### src/rtl/uart_pkg.sv
// uart_pkg: definitions shared by the UART transmit path and the future receive path.
//   - Default timing and data-width constants.
//   - Transmit FSM state encoding, as localparam constants.
//   - Even-parity helper.
// Optional feature macro: FIFO_UART_TX_PARITY_EN
//   - When defined, the PARITY state and the parity helper are added.
package uart_pkg;

    // 100 MHz system clock / 9600 baud, rounded.
    localparam int unsigned CLKS_PER_BIT_DEF = 10417;
    localparam int unsigned DATA_W_DEF       = 8;

    typedef logic [2:0] tx_state_t;

    localparam tx_state_t IDLE   = 3'd0;
    localparam tx_state_t START  = 3'd1;
    localparam tx_state_t DATA   = 3'd2;
`ifdef FIFO_UART_TX_PARITY_EN
    localparam tx_state_t PARITY = 3'd3;
`endif
    localparam tx_state_t STOP   = 3'd4;

`ifdef FIFO_UART_TX_PARITY_EN
    // Even parity: the parity bit makes the total count of ones even.
    function automatic logic even_parity(input logic [DATA_W_DEF-1:0] data);
        return ^data;
    endfunction
`endif

endpackage

### src/rtl/uart_bit_timer.sv
// uart_bit_timer: per-bit clock counter for UART framing.
// Ports:
//   clk      in   system clock, rising edge
//   rst      in   asynchronous active-low reset
//   restart  in   holds the counter at 0 on the next clock
//   count    out  current count, 0 .. CLKS_PER_BIT-1
//   bit_end  out  high on the last clock of a bit (count == CLKS_PER_BIT-1)
// The counter wraps to 0 after bit_end, so each bit starts at count 0 with no
// free-running offset carried between bits.
module uart_bit_timer
    import uart_pkg::*;
#(
    parameter int unsigned CLKS_PER_BIT = CLKS_PER_BIT_DEF,
    localparam int unsigned CNT_W = (CLKS_PER_BIT > 1) ? $clog2(CLKS_PER_BIT) : 1
) (
    input  logic             clk,
    input  logic             rst,
    input  logic             restart,
    output logic [CNT_W-1:0] count,
    output logic             bit_end
);

    localparam logic [CNT_W-1:0] LAST_CNT = CNT_W'(CLKS_PER_BIT - 1);

    logic [CNT_W-1:0] count_nxt;

    assign bit_end = (count == LAST_CNT);

    always_comb begin
        count_nxt = count + CNT_W'(1);
        if (restart || bit_end) begin
            count_nxt = '0;
        end
    end

    always_ff @(posedge clk or negedge rst) begin
        if (!rst) begin
            count <= '0;
        end else begin
            count <= count_nxt;
        end
    end

endmodule

### src/rtl/fifo_uart_tx.sv
// fifo_uart_tx: drains a show-ahead byte FIFO onto a UART tx line.
// Ports:
//   clk         in   system clock, rising edge
//   rst         in   asynchronous active-low reset
//   fifo_empty  in   FIFO empty flag
//   fifo_rdata  in   FIFO head data, valid while fifo_empty = 0
//   fifo_pop    out  one-cycle pop strobe (combinational, only in IDLE)
//   tx          out  registered serial line, idle high
//   tx_busy     out  high from the pop edge to the end of the stop bit
//   tx_done     out  one-cycle pulse on the last clock of the stop bit
// Frame: start bit, DATA_W data bits LSB first, [parity bit,] stop bit.
// Optional feature macro: FIFO_UART_TX_PARITY_EN (adds an even parity bit).
module fifo_uart_tx
    import uart_pkg::*;
#(
    parameter int unsigned CLKS_PER_BIT = CLKS_PER_BIT_DEF,
    parameter int unsigned DATA_W       = DATA_W_DEF
) (
    input  logic              clk,
    input  logic              rst,
    input  logic              fifo_empty,
    input  logic [DATA_W-1:0] fifo_rdata,
    output logic              fifo_pop,
    output logic              tx,
    output logic              tx_busy,
    output logic              tx_done
);

    localparam int unsigned CNT_W = (CLKS_PER_BIT > 1) ? $clog2(CLKS_PER_BIT) : 1;
    localparam int unsigned BIT_W = (DATA_W > 1) ? $clog2(DATA_W) : 1;

    // tx_done is registered, so it is set one clock before the stop bit's last clock.
    localparam logic [CNT_W-1:0] DONE_CNT = CNT_W'(CLKS_PER_BIT - 2);
    localparam logic [BIT_W-1:0] LAST_BIT = BIT_W'(DATA_W - 1);

    tx_state_t         state, state_nxt;
    logic [DATA_W-1:0] shift_reg, shift_nxt;
    logic [BIT_W-1:0]  bit_idx, bit_idx_nxt;
    logic              tx_nxt;
    logic              busy_nxt;
    logic              done_nxt;
`ifdef FIFO_UART_TX_PARITY_EN
    logic              parity_bit, parity_nxt;
`endif

    logic [CNT_W-1:0]  clk_cnt;
    logic              bit_end;

    // Held at 0 while idle so the start bit gets a full CLKS_PER_BIT clocks.
    uart_bit_timer #(
        .CLKS_PER_BIT (CLKS_PER_BIT)
    ) u_bit_timer (
        .clk     (clk),
        .rst     (rst),
        .restart (state == IDLE),
        .count   (clk_cnt),
        .bit_end (bit_end)
    );

    // Gated by rst so no pop can escape while the transmitter is held in reset.
    assign fifo_pop = rst && (state == IDLE) && !fifo_empty;

    always_comb begin
        state_nxt   = state;
        shift_nxt   = shift_reg;
        bit_idx_nxt = bit_idx;
        tx_nxt      = tx;
        busy_nxt    = tx_busy;
        done_nxt    = 1'b0;
`ifdef FIFO_UART_TX_PARITY_EN
        parity_nxt  = parity_bit;
`endif

        case (state)
            IDLE: begin
                if (fifo_pop) begin
                    // Data is captured only here; later FIFO changes cannot alter this frame.
                    shift_nxt   = fifo_rdata;
                    bit_idx_nxt = '0;
                    tx_nxt      = 1'b0;
                    busy_nxt    = 1'b1;
                    state_nxt   = START;
`ifdef FIFO_UART_TX_PARITY_EN
                    parity_nxt  = even_parity(fifo_rdata);
`endif
                end
            end

            START: begin
                if (bit_end) begin
                    tx_nxt      = shift_reg[0];
                    bit_idx_nxt = '0;
                    state_nxt   = DATA;
                end
            end

            DATA: begin
                if (bit_end) begin
                    if (bit_idx == LAST_BIT) begin
`ifdef FIFO_UART_TX_PARITY_EN
                        tx_nxt    = parity_bit;
                        state_nxt = PARITY;
`else
                        tx_nxt    = 1'b1;
                        state_nxt = STOP;
`endif
                    end else begin
                        // Next bit is shift_reg[1], which becomes bit 0 after the shift.
                        shift_nxt   = {1'b0, shift_reg[DATA_W-1:1]};
                        tx_nxt      = shift_reg[1];
                        bit_idx_nxt = bit_idx + BIT_W'(1);
                    end
                end
            end

`ifdef FIFO_UART_TX_PARITY_EN
            PARITY: begin
                if (bit_end) begin
                    tx_nxt    = 1'b1;
                    state_nxt = STOP;
                end
            end
`endif

            STOP: begin
                if (clk_cnt == DONE_CNT) begin
                    done_nxt = 1'b1;
                end
                if (bit_end) begin
                    busy_nxt  = 1'b0;
                    state_nxt = IDLE;
                end
            end

            default: begin
                tx_nxt    = 1'b1;
                busy_nxt  = 1'b0;
                state_nxt = IDLE;
            end
        endcase
    end

    always_ff @(posedge clk or negedge rst) begin
        if (!rst) begin
            state      <= IDLE;
            shift_reg  <= '0;
            bit_idx    <= '0;
            tx         <= 1'b1;
            tx_busy    <= 1'b0;
            tx_done    <= 1'b0;
`ifdef FIFO_UART_TX_PARITY_EN
            parity_bit <= 1'b0;
`endif
        end else begin
            state      <= state_nxt;
            shift_reg  <= shift_nxt;
            bit_idx    <= bit_idx_nxt;
            tx         <= tx_nxt;
            tx_busy    <= busy_nxt;
            tx_done    <= done_nxt;
`ifdef FIFO_UART_TX_PARITY_EN
            parity_bit <= parity_nxt;
`endif
        end
    end

endmodule

### config.mk
export PLATFORM = asap7
export DESIGN_NAME = fifo_uart_tx
export DESIGN_NICKNAME = d
export VERILOG_FILES = /design/src/rtl/uart_pkg.sv /design/src/rtl/uart_bit_timer.sv /design/src/rtl/fifo_uart_tx.sv
export SDC_FILE = /design/constraint.sdc
export NUM_CORES = 1
export LEC_CHECK = 0
export BUFFER_PORTS_ARGS = -buffer_cell BUFx2_ASAP7_75t_R
export CORE_MARGIN = 1.2
export CORE_UTILIZATION = 45
export CORNER = TC
export CTS_CLUSTER_SIZE = 14
export DETAILED_ROUTE_END_ITERATION = 16
export GPL_ROUTABILITY_DRIVEN = 0
export SLEW_MARGIN = 20
export SYNTH_ARGS = -nofsm -noshare
export SYNTH_HDL_FRONTEND = slang
export SYNTH_SLANG_ARGS = --single-unit
### constraint.sdc
# times in ps, capacitances in fF
create_clock -name clk -period 570 [get_ports clk]
set_clock_uncertainty 5 [all_clocks]
set_input_delay 0 -clock clk [delete_from_list [all_inputs] [get_ports clk]]
set_output_delay 0 -clock clk [all_outputs]
set_load 5 [all_outputs]
==> results by group, run 1 <==
Clock tree
  – CTS hold repair buffers: 17
  – Worst-path clk slew: 33 ps
  – PostCTS Resize Cnt: 0
  – Number of post-CTS setup repair buffers: 0
  – CTS Sinks: 31
  – Inserted Clock Buffers: 5
  – H-tree depth: 2
  – CTS tree: built
  – Clock Latency Late Sink: 52 ps
  – Clk buf depth: 2
  – CTS Root Cell: BUFx2

Yosys
  – Synth cell types: 26
  – Post-synthesis register bit count: 31
  – Register area share after synthesis: 45.5%
  – Synthesized instance count: 182
  – Yosys Warn Count: 1
  – Mapped cell area: 25.8 sq um
  – Syn Area/Cell: 0.142 sq um

Global routing
  – Grt total ovfl: 0
  – Tot GR Track Use: 6.28%
  – Vias in the first global route: 1,868
  – First-pass GRT wire length: 813 microns
  – Largest net degree at the start of global routing: 31

Worst setup path
  – Critical path's slowest cell: DFFASRHQNx1
  – Reg2reg setup slack: 190 ps
  – Worst path max stage delay: 129 ps
  – Worst EP required: 605 ps
  – Crit Path Max Fanout: 22
  – WS Path Type: reg -> reg
  – Crit path capture type: flip-flop
  – Crit path arrival time: 414 ps
  – Crit path buffers/inverters: 0
  – Worst-path cell chain: AND3x1 > OAI21x1 > OA211x2 > NAND2x1 > OA21x2
  – Startpoint types: flip-flop
  – CP delay by family, top: flip-flops

Floorplan
  – Std-Cell Rows: 27
  – Core box area: 54.7 sq um
  – Die Y: 9.97 microns
  – Die area: 99.4 sq um
  – Die width: 9.97 microns
  – Num ports: 15
  – Initial cell density of the core: 47.2%

Routing
  – 1st-iter DRT viols: 10
  – Wire per inst: 1.57 microns
  – Via count: 1,913
  – Routed Antenna Nets: 0
  – Drt total wl: 468 microns
  – Drc violations: 0
  – Pre-antenna DRT Iters: 3
  – Vias per Instance: 6.40

Finish
  – Layout cell share with drive strength beyond 1: 25.3%
  – Nets@finish: 255
  – Fill cells: 301
  – P&R area growth vs syn: 22.0%
  – Ant diodes: 0
  – Non-Filler Instances: 299
  – Max reg flops: 14

STA
  – Period utilization: 66.6%
  – Final slew viol count: 0
  – Final Hold Fails: 0
  – Final setup fails: 0
  – Measured slew at the worst slew-check pin: 156 ps
  – TNS Setup: 0 ps
  – Fmax: 2630 MHz
  – RSZ-0062 raised after global routing: false
  – Min Tclk post-route: 380 ps
  – Final Hold Slack: 0.822 ps
  – Worst Setup Slack, final: 190 ps
  – Slew Limit Headroom: 51.4%

Place
  – Placed cells: 274
  – DP Worst Slack: 196 ps
  – Port bufs: 14
  – Post-DP HPWL: 328 microns

Power
  – Maximum vdd drop: 0.00139 V
  – Leakage: 21.4 nW
  – PwrDens: 6070 mW/mm^2

Run status
  – Status: finished, final reports clean

Worst hold path
  – Hold Crit Class: in -> async

Flow run
  – Max-Cap Viols: 0
-- final timing paths --
path | end | cells after the start | from
max in group asynchronous | u_bit_timer.count[1] | 5 | rst
max | shift_reg[6] | 5 | state[1]
min in group clk | tx | 5 | fifo_empty
min | tx | 5 | rst
min reg2reg | shift_reg[2] | 1 | shift_reg[2]
max reg2reg | shift_reg[6] | 5 | state[1]
-- cells by family after synthesis --
kind of cell	share of synthesized area, %
DFF	45.5
buffers and inverters	4.58
xor gates and xnor gates	1.92
and+or+nand+nor	34.4
other	0.169
AOI/OAI and AO/OA	13.4
-- cell usage after synthesis (all sizes together) --
master / instances / area share (%)
DFFASRHQN: 31 / 46
AO21: 7 / 2.4
AND3: 21 / 7.1
OR5: 3 / 1.4
NAND3: 3 / 1.9
AND4: 14 / 5.5
XOR2: 1 / 0.62
OR4: 1 / 0.40
INV: 17 / 2.9
AND5: 2 / 0.90
NOR2: 4 / 1.4
AOI21: 9 / 4.1
OR2: 6 / 2.0
OR3: 13 / 4.4
OAI21: 2 / 0.90
AND2: 6 / 2.3
XNOR2: 2 / 1.3
AO31: 2 / 1.8
BUF: 6 / 1.7
OA211: 3 / 1.4
NAND2: 21 / 7.1
AO32: 3 / 1.4
OA21: 4 / 1.6
TIEHI: 1 / 0.17
-- cells in the final DEF, fill, tap and decap left out, types with 3 or more instances in the layout --
master | netlist | layout
AO21x1 | 7 | 7
OR5x1 | 3 | 3
AND2x2 | 5 | 5
NAND3x1 | 3 | 3
INVx1 | 17 | 17
OA211x2 | 3 | 3
OR2x2 | 6 | 6
BUFx2 | 6 | 36
AOI21x1 | 9 | 9
OR3x1 | 13 | 13
AND4x1 | 14 | 14
NOR2x1 | 4 | 4
BUFx10 | 0 | 3
OA21x2 | 4 | 4
AO32x1 | 3 | 3
DFFASRHQNx1 | 31 | 31
TIEHIx1 | 1 | 31
AND3x1 | 21 | 21
NAND2x1 | 21 | 21
-- per-layer routing --
layer	global-route usage (%)	wire, microns
M6	0	0
M5	2.12	16
M2	12.8	175
M7	0	0
M4	1.72	28
M3	13.7	247
-- stage by stage --
stage	power [W]	instance area, sq um	utilization (%)
after floorplan	0.000129	27.1	-
after global placement	0.000137	29.3	53.5
after detailed placement	0.000137	29.3	53.5
after CTS	0.000192	31.5	57.6
after global routing	0.000198	31.5	57.6
final	0.000191	31.5	57.6
-- final cells by class --
type	instances	area [sq um]	share of cell area, %
multi-input cells	127	12.8	40.7
repair buffers	31	2.26	7.18
clock buffers	8	0.977	3.10
tie cells	31	1.36	4.31
flip-flops and latches	31	11.8	37.3
inverters	17	0.744	2.36
well taps	54	1.57	5.00
-- report_power, final --
group	switching [W]	leakage [nW]	internal, W	total, W
Combinational	0.0000248	15.2	0.0000252	0.0000501
Sequential	0.0000159	5.02	0.0000714	0.0000874
Clock	0.0000229	1.26	0.0000308	0.0000538
-- worst min-delay path: stages --
cell and delay (ps):
BUFx2 13, BUFx2 15, BUFx2 16, BUFx2 22, BUFx2 23
No activity file was read; power rests on OpenSTA's default activity.
==> run 2: changes to the inputs <==
==> constraint.sdc (replaced) <==
# times in ps, capacitances in fF
create_clock -name clk -period 370 [get_ports clk]
set_clock_uncertainty 5 [all_clocks]
set_input_delay 0 -clock clk [delete_from_list [all_inputs] [get_ports clk]]
set_output_delay 0 -clock clk [all_outputs]
set_load 5 [all_outputs]
==> results by group, run 2 (same netlist as run 1, synthesis figures left out) <==
Clock tree
  – Worst-path clk slew: 31 ps (-2 ps)
  – CTS hold repair buffers: 15 (-2)
  – Inserted Clock Buffers: 5 (unchanged)
  – CTS Sinks: 31 (unchanged)
  – Clock Latency Late Sink: 51 ps (about the same)
  – CTS tree: built
  – CTS Root Cell: BUFx2
  – PostCTS Resize Cnt: 0 (unchanged)
  – Clk buf depth: 2 (unchanged)
  – Number of post-CTS setup repair buffers: 0 (unchanged)
  – H-tree depth: 2 (unchanged)

Worst setup path
  – Worst-path cell chain: OR5x1 > OR5x1 > OR5x1 > XNOR2x1 > AND2x4
  – Crit path arrival time: 365 ps (-49 ps)
  – RR Startpoint: u_bit_timer.count[1]
  – Startpoint types: flip-flop
  – Worst EP required: 399 ps (-206 ps)
  – Worst path max stage delay: 80 ps (-49 ps)
  – Crit Path Max Fanout: 6 (-73%)
  – Reg2Reg Capture Point: u_bit_timer.count[13]
  – Critical path's slowest cell: DFFASRHQNx1
  – WS Path Type: reg -> reg
  – Reg2reg setup slack: 34 ps (-156 ps)
  – Most common cell on crit path: OR5x1
  – R2R depth: 5 (unchanged)
  – Crit path capture type: flip-flop

Finish
  – Layout cell share with drive strength beyond 1: 26.2% (+0.90 points)
  – Commonest non-fill, non-tap cell in the layout: BUFx2
  – Final core occ: 57.7% (+0.19 points)
  – Commonest non-fill, non-tap cells in the layout: 35 x BUFx2, 31 x DFFASRHQNx1, 31 x TIEHIx1, 21 x AND3x1, 21 x NAND2x1
  – Nets@finish: 258 (+1.2%)
  – Ant diodes: 0 (unchanged)
  – Max reg flops: 14 (unchanged)
  – Register Area: 11.8 sq um (unchanged)
  – Footprint of the multi-input gates: 12.8 sq um (unchanged)
  – P&R area growth vs syn: 22.4%
  – Final instance area: 31.6 sq um (+0.32%)
  – Fill cells: 313 (+4.0%)

Global routing
  – M2 GRT Util: 13.1% (+0.25 points)
  – M4 usage in global routing: 1.72% (unchanged)
  – Tot GR Track Use: 6.36% (+0.075 points)
  – Vias in the first global route: 1,876 (+0.43%)
  – GR peak layer: M3
  – First-pass GRT wire length: 815 microns (+0.25%)
  – Largest net degree at the start of global routing: 35 (+13%)
  – GRT M3 Usage: 13.5% (-0.16 points)
  – Grt total ovfl: 0 (unchanged)

Floorplan
  – Die Y: 9.97 microns (unchanged)
  – Std-Cell Rows: 27 (unchanged)
  – Core box area: 54.7 sq um (unchanged)
  – Die width: 9.97 microns (unchanged)
  – Initial cell density of the core: 47.2% (unchanged)
  – Num ports: 15 (unchanged)
  – Die area: 99.4 sq um (unchanged)

Place
  – Port bufs: 14 (unchanged)
  – Post-DP HPWL: 344 microns (+4.8%)
  – Placed Area: 29.7 sq um (+1.5%)
  – DP Worst Slack: 40.8 ps (-155 ps)

Routing
  – Vias per Instance: 6.45 (+0.82%)
  – Pre-antenna DRT Iters: 4 (+1)
  – Routed Antenna Nets: 0 (unchanged)
  – 1st-iter DRT viols: 32 (+22)
  – Wire per inst: 1.59 microns (+1.8%)
  – Drc violations: 0 (unchanged)
  – Via count: 1,948 (+1.8%)
  – Drt total wl: 481 microns (+2.8%)

STA
  – Period utilization: 90.8% (+24 points)
  – RSZ-0062 raised after global routing: false
  – Measured slew at the worst slew-check pin: 98.8 ps (-56.7 ps)
  – Fmax: 2980 MHz (+13%)
  – Slew Limit Headroom: 69.1% (+18 points)
  – Final slew viol count: 0 (unchanged)
  – Min Tclk post-route: 336 ps (-43.7 ps)
  – Final setup fails: 0 (unchanged)
  – Final Hold Fails: 0 (unchanged)
  – TNS Setup: 0 ps (unchanged)
  – Worst Setup Slack, final: 34.2 ps (-156 ps)

Worst hold path
  – Hold Crit Class: in -> async

Flow run
  – Max-Cap Viols: 0 (unchanged)

Power
  – Maximum vdd drop: 0.00246 V (+78%)
  – Leakage: 21.7 nW (+1.2%)
  – PwrDens: 8970 mW/mm^2 (+48%)

Run status
  – Status: finished, final reports clean
==> run 2: area by class of cell <==
cell class	count	share of cell area (%)
multi-input combinational	127	40.6
inverter	17	2.35
tap	54	4.98
tie	31	4.29
timing repair buffer	34	8.08
sequential	31	37.2
clock buffer	8	2.49
==> run 2: how the worst max path moves through the flow <==
stage	start	endpoint	slack, ps
floorplan	u_bit_timer.count[0]	u_bit_timer.count[13]	51
global placement	u_bit_timer.count[1]	u_bit_timer.count[13]	44
detailed placement	u_bit_timer.count[1]	u_bit_timer.count[13]	41
CTS	u_bit_timer.count[1]	u_bit_timer.count[13]	36
global route	u_bit_timer.count[1]	u_bit_timer.count[13]	25
finish	u_bit_timer.count[1]	u_bit_timer.count[13]	34
==> run 2: power by group <==
| group | total [W] | leakage (nW) | internal, W | switching [W] |
|---|---|---|---|---|
| Sequential | 0.000131 | 5.02 | 0.000110 | 0.0000205 |
| Clock | 0.0000675 | 0.887 | 0.0000343 | 0.0000332 |
| Combinational | 0.0000853 | 15.8 | 0.0000414 | 0.0000439 |
==> run 2: per-stage QoR <==
| step | hold slack (ps) | instances | power (W) |
|---|---|---|---|
| final | 1.58 | 302 | 0.000283 |
| after global routing | 2.56 | 302 | 0.000295 |
| after CTS | 2.14 | 302 | 0.000284 |
| after detailed placement | 31.9 | 279 | 0.000215 |
| after global placement | 31.1 | 279 | 0.000213 |
| after floorplan | -31.7 | 212 | 0.000198 |
==> run 2: layer usage <==
layer	wire, microns	vias to the layer above
M3	257	93
M6	0	0
M1	-	741
M4	27	20
M5	19	0
M2	176	1094
M7	0	-
==> run 2: critical path: cells and delay by family, from the launching register on <==
family / cells / cell delay [ps]
flip-flops: 1 / 80
XOR/XNOR: 1 / 17
AND/OR/NAND/NOR: 4 / 216
==> run 3: changes to the inputs <==
--- a/config.mk
+++ b/config.mk
@@ -12,6 +12,7 @@
 export CTS_CLUSTER_SIZE = 14
 export DETAILED_ROUTE_END_ITERATION = 16
 export GPL_ROUTABILITY_DRIVEN = 0
+export MAX_ROUTING_LAYER = M5
 export SLEW_MARGIN = 20
 export SYNTH_ARGS = -nofsm -noshare
 export SYNTH_HDL_FRONTEND = slang
==> constraint.sdc (replaced) <==
# times in ps, capacitances in fF
create_clock -name clk -period 360 [get_ports clk]
set_clock_uncertainty 5 [all_clocks]
set_input_delay 0 -clock clk [delete_from_list [all_inputs] [get_ports clk]]
set_output_delay 0 -clock clk [all_outputs]
set_load 5 [all_outputs]
==> results by group, run 3 (same netlist as run 1, synthesis figures left out) <==
Global routing
  – Tot GR Track Use: 8.04% (+1.7 points)
  – First-pass GRT wire length: 803 microns (-1.5%)
  – Vias in the first global route: 1,847 (-1.5%)
  – Grt total ovfl: 0 (unchanged)
  – Largest net degree at the start of global routing: 35 (unchanged)

Finish
  – Nets@finish: 258 (unchanged)
  – Final instance area: 31.3 sq um (-1.1%)
  – Fill cells: 292 (-6.7%)
  – Commonest non-fill, non-tap cells in the layout: 34 x BUFx2, 31 x DFFASRHQNx1, 31 x TIEHIx1, 21 x AND3x1, 21 x NAND2x1
  – Ant diodes: 0 (unchanged)
  – Commonest non-fill, non-tap cell in the layout: BUFx2
  – Max reg flops: 14 (unchanged)
  – P&R area growth vs syn: 21.1%
  – Layout cell share with drive strength beyond 1: 25.6% (-0.60 points)

STA
  – Final setup fails: 0 (unchanged)
  – Final Hold Fails: 0 (unchanged)
  – Slew Limit Headroom: 67.5% (-1.6 points)
  – Final slew viol count: 0 (unchanged)
  – Period utilization: 91.8% (+1.0 points)
  – TNS Setup: 0 ps (unchanged)
  – RSZ-0062 raised after global routing: false
  – Fmax: 3030 MHz (+1.7%)
  – Worst Setup Slack, final: 29.7 ps (-4.52 ps)
  – Measured slew at the worst slew-check pin: 104 ps (+5.00 ps)
  – Min Tclk post-route: 330 ps (-5.48 ps)

Clock tree
  – Number of post-CTS setup repair buffers: 0 (unchanged)
  – Inserted Clock Buffers: 5 (unchanged)
  – CTS tree: built
  – Clock Latency Late Sink: 50 ps (about the same)
  – CTS Sinks: 31 (unchanged)
  – Worst-path clk slew: 28 ps (-3 ps)
  – H-tree depth: 2 (unchanged)
  – Clk buf depth: 2 (unchanged)
  – PostCTS Resize Cnt: 0 (unchanged)
  – CTS Root Cell: BUFx2

Place
  – DP Worst Slack: 36.7 ps (-4.09 ps)
  – Placed Area: 29.8 sq um (+0.29%)
  – Port bufs: 14 (unchanged)
  – Post-DP HPWL: 335 microns (-2.6%)

Worst setup path
  – Crit path arrival time: 358 ps (-7 ps)
  – Reg2Reg Capture Point: u_bit_timer.count[13]
  – Worst Setup EP: u_bit_timer.count[13]
  – Crit Path Max Fanout: 6 (unchanged)
  – Crit path capture type: flip-flop
  – RR Startpoint: u_bit_timer.count[2]
  – Startpoint types: flip-flop
  – WS Path Type: reg -> reg
  – Reg2reg setup slack: 30 ps (-5 ps)
  – Crit path from: u_bit_timer.count[2]
  – Worst EP required: 387 ps (-12 ps)
  – R2R depth: 5 (unchanged)

Routing
  – Drc violations: 0 (unchanged)
  – Routed Antenna Nets: 0 (unchanged)
  – Wire per inst: 1.56 microns (-2.3%)
  – 1st-iter DRT viols: 48 (+50%)
  – Drt total wl: 467 microns (-2.9%)
  – Pre-antenna DRT Iters: 2 (-2)
  – Via count: 1,883 (-3.3%)
  – Vias per Instance: 6.28 (-2.7%)

Power
  – Gate power share: 33.6% (+3.5 points)
  – PwrDens: 8690 mW/mm^2 (-3.1%)
  – Sequential share of power: 48.8% (+2.7 points)
  – NetSw: 0.0000972 W (-0.37%)
  – Internal: 0.000174 W (-6.1%)
  – Maximum vdd drop: 0.00173 V (-30%)
  – Leakage: 21.3 nW (-2.0%)
  – Clock power share: 17.6% (-6.2 points)
  – Switching Share: 35.8% (+1.3 points)

Floorplan
  – Std-Cell Rows: 27 (unchanged)
  – Num ports: 15 (unchanged)
  – Die area: 99.4 sq um (unchanged)
  – Core box area: 54.7 sq um (unchanged)
  – Die Y: 9.97 microns (unchanged)
  – Die width: 9.97 microns (unchanged)
  – Initial cell density of the core: 47.2% (unchanged)

Worst hold path
  – Hold Crit Class: in -> async

Flow run
  – Max-Cap Viols: 0 (unchanged)

Run status
  – Status: finished, final reports clean
==> run 3: changes by cell type in the layout (fill, tap and decap cells not counted) <==
cell and delta:
BUFx8 -2, BUFx2 -1, BUFx3 +1
==> run 3: critical path, cell delays in order (launching register included) <==
cell,delay (ps)
DFFASRHQNx1,75
OR5x1,65
OR5x1,69
OR5x1,61
XNOR2x1,17
AND2x4,21
==> run 3: area by class of cell <==
cell class | instances | area [sq um] | area share, %
tie | 31 | 1.36 | 4.34
inverter | 17 | 0.744 | 2.38
sequential | 31 | 11.8 | 37.6
clock buffer | 6 | 0.437 | 1.40
timing repair buffer | 34 | 2.57 | 8.21
multi-input combinational | 127 | 12.8 | 41.0
tap | 54 | 1.57 | 5.04
==> run 3: through the flow <==
step	cells	util (%)	total power [W]	hold WS (ps)
after detailed placement	280	54.5	0.000223	32.0
after global routing	300	57.1	0.000284	2.78
final	300	57.1	0.000272	0.924
after global placement	280	54.5	0.000222	31.8
after CTS	300	57.1	0.000273	3.73
after floorplan	212	-	0.000204	-31.7
==> run 3: power groups by stage <==
stage / Combinational, W / Clock, W / Sequential [W]
6_report: 0.0000913 / 0.0000479 / 0.000132
3_3_place_gp: 0.0000873 / 0 / 0.000134
5_1_grt: 0.0000968 / 0.0000529 / 0.000134
4_1_cts: 0.0000914 / 0.0000498 / 0.000132
2_1_floorplan: 0.0000673 / 0 / 0.000136
3_5_place_dp: 0.0000884 / 0 / 0.000135
==> run 3: worst min path at each step <==
stage	start	slack, ps	to	cells past startpoint
after floorplan	rst	-32	tx	0
after CTS	fifo_empty	4	tx	5
final	rst	0.9	shift_reg[6]	4
after global routing	fifo_empty	3	tx	5
after global placement	rst	32	shift_reg[6]	2
after detailed placement	fifo_rdata[7]	32	shift_reg[7]	3
==> run 3: metal layers <==
metal | routed length, microns | vias to the layer above | GRT usage [%] | part of all wire, %
M7 | 0 | - | - | 0
M6 | 0 | 0 | - | 0
M5 | 14 | 0 | 1.65 | 3.0
M4 | 22 | 20 | 1.72 | 4.7
M3 | 251 | 69 | 13.8 | 54
M2 | 179 | 1054 | 12.6 | 38
M1 | - | 740 | - | -
==> run 3: what timing repair did <==
| action | 4_1_cts | 5_1_grt |
|---|---|---|
| setup endpoints to repair | 0 | 0 |
| endpoints found under the hold margin | 40 | 0 |
| hold buffers | 14 | 0 |
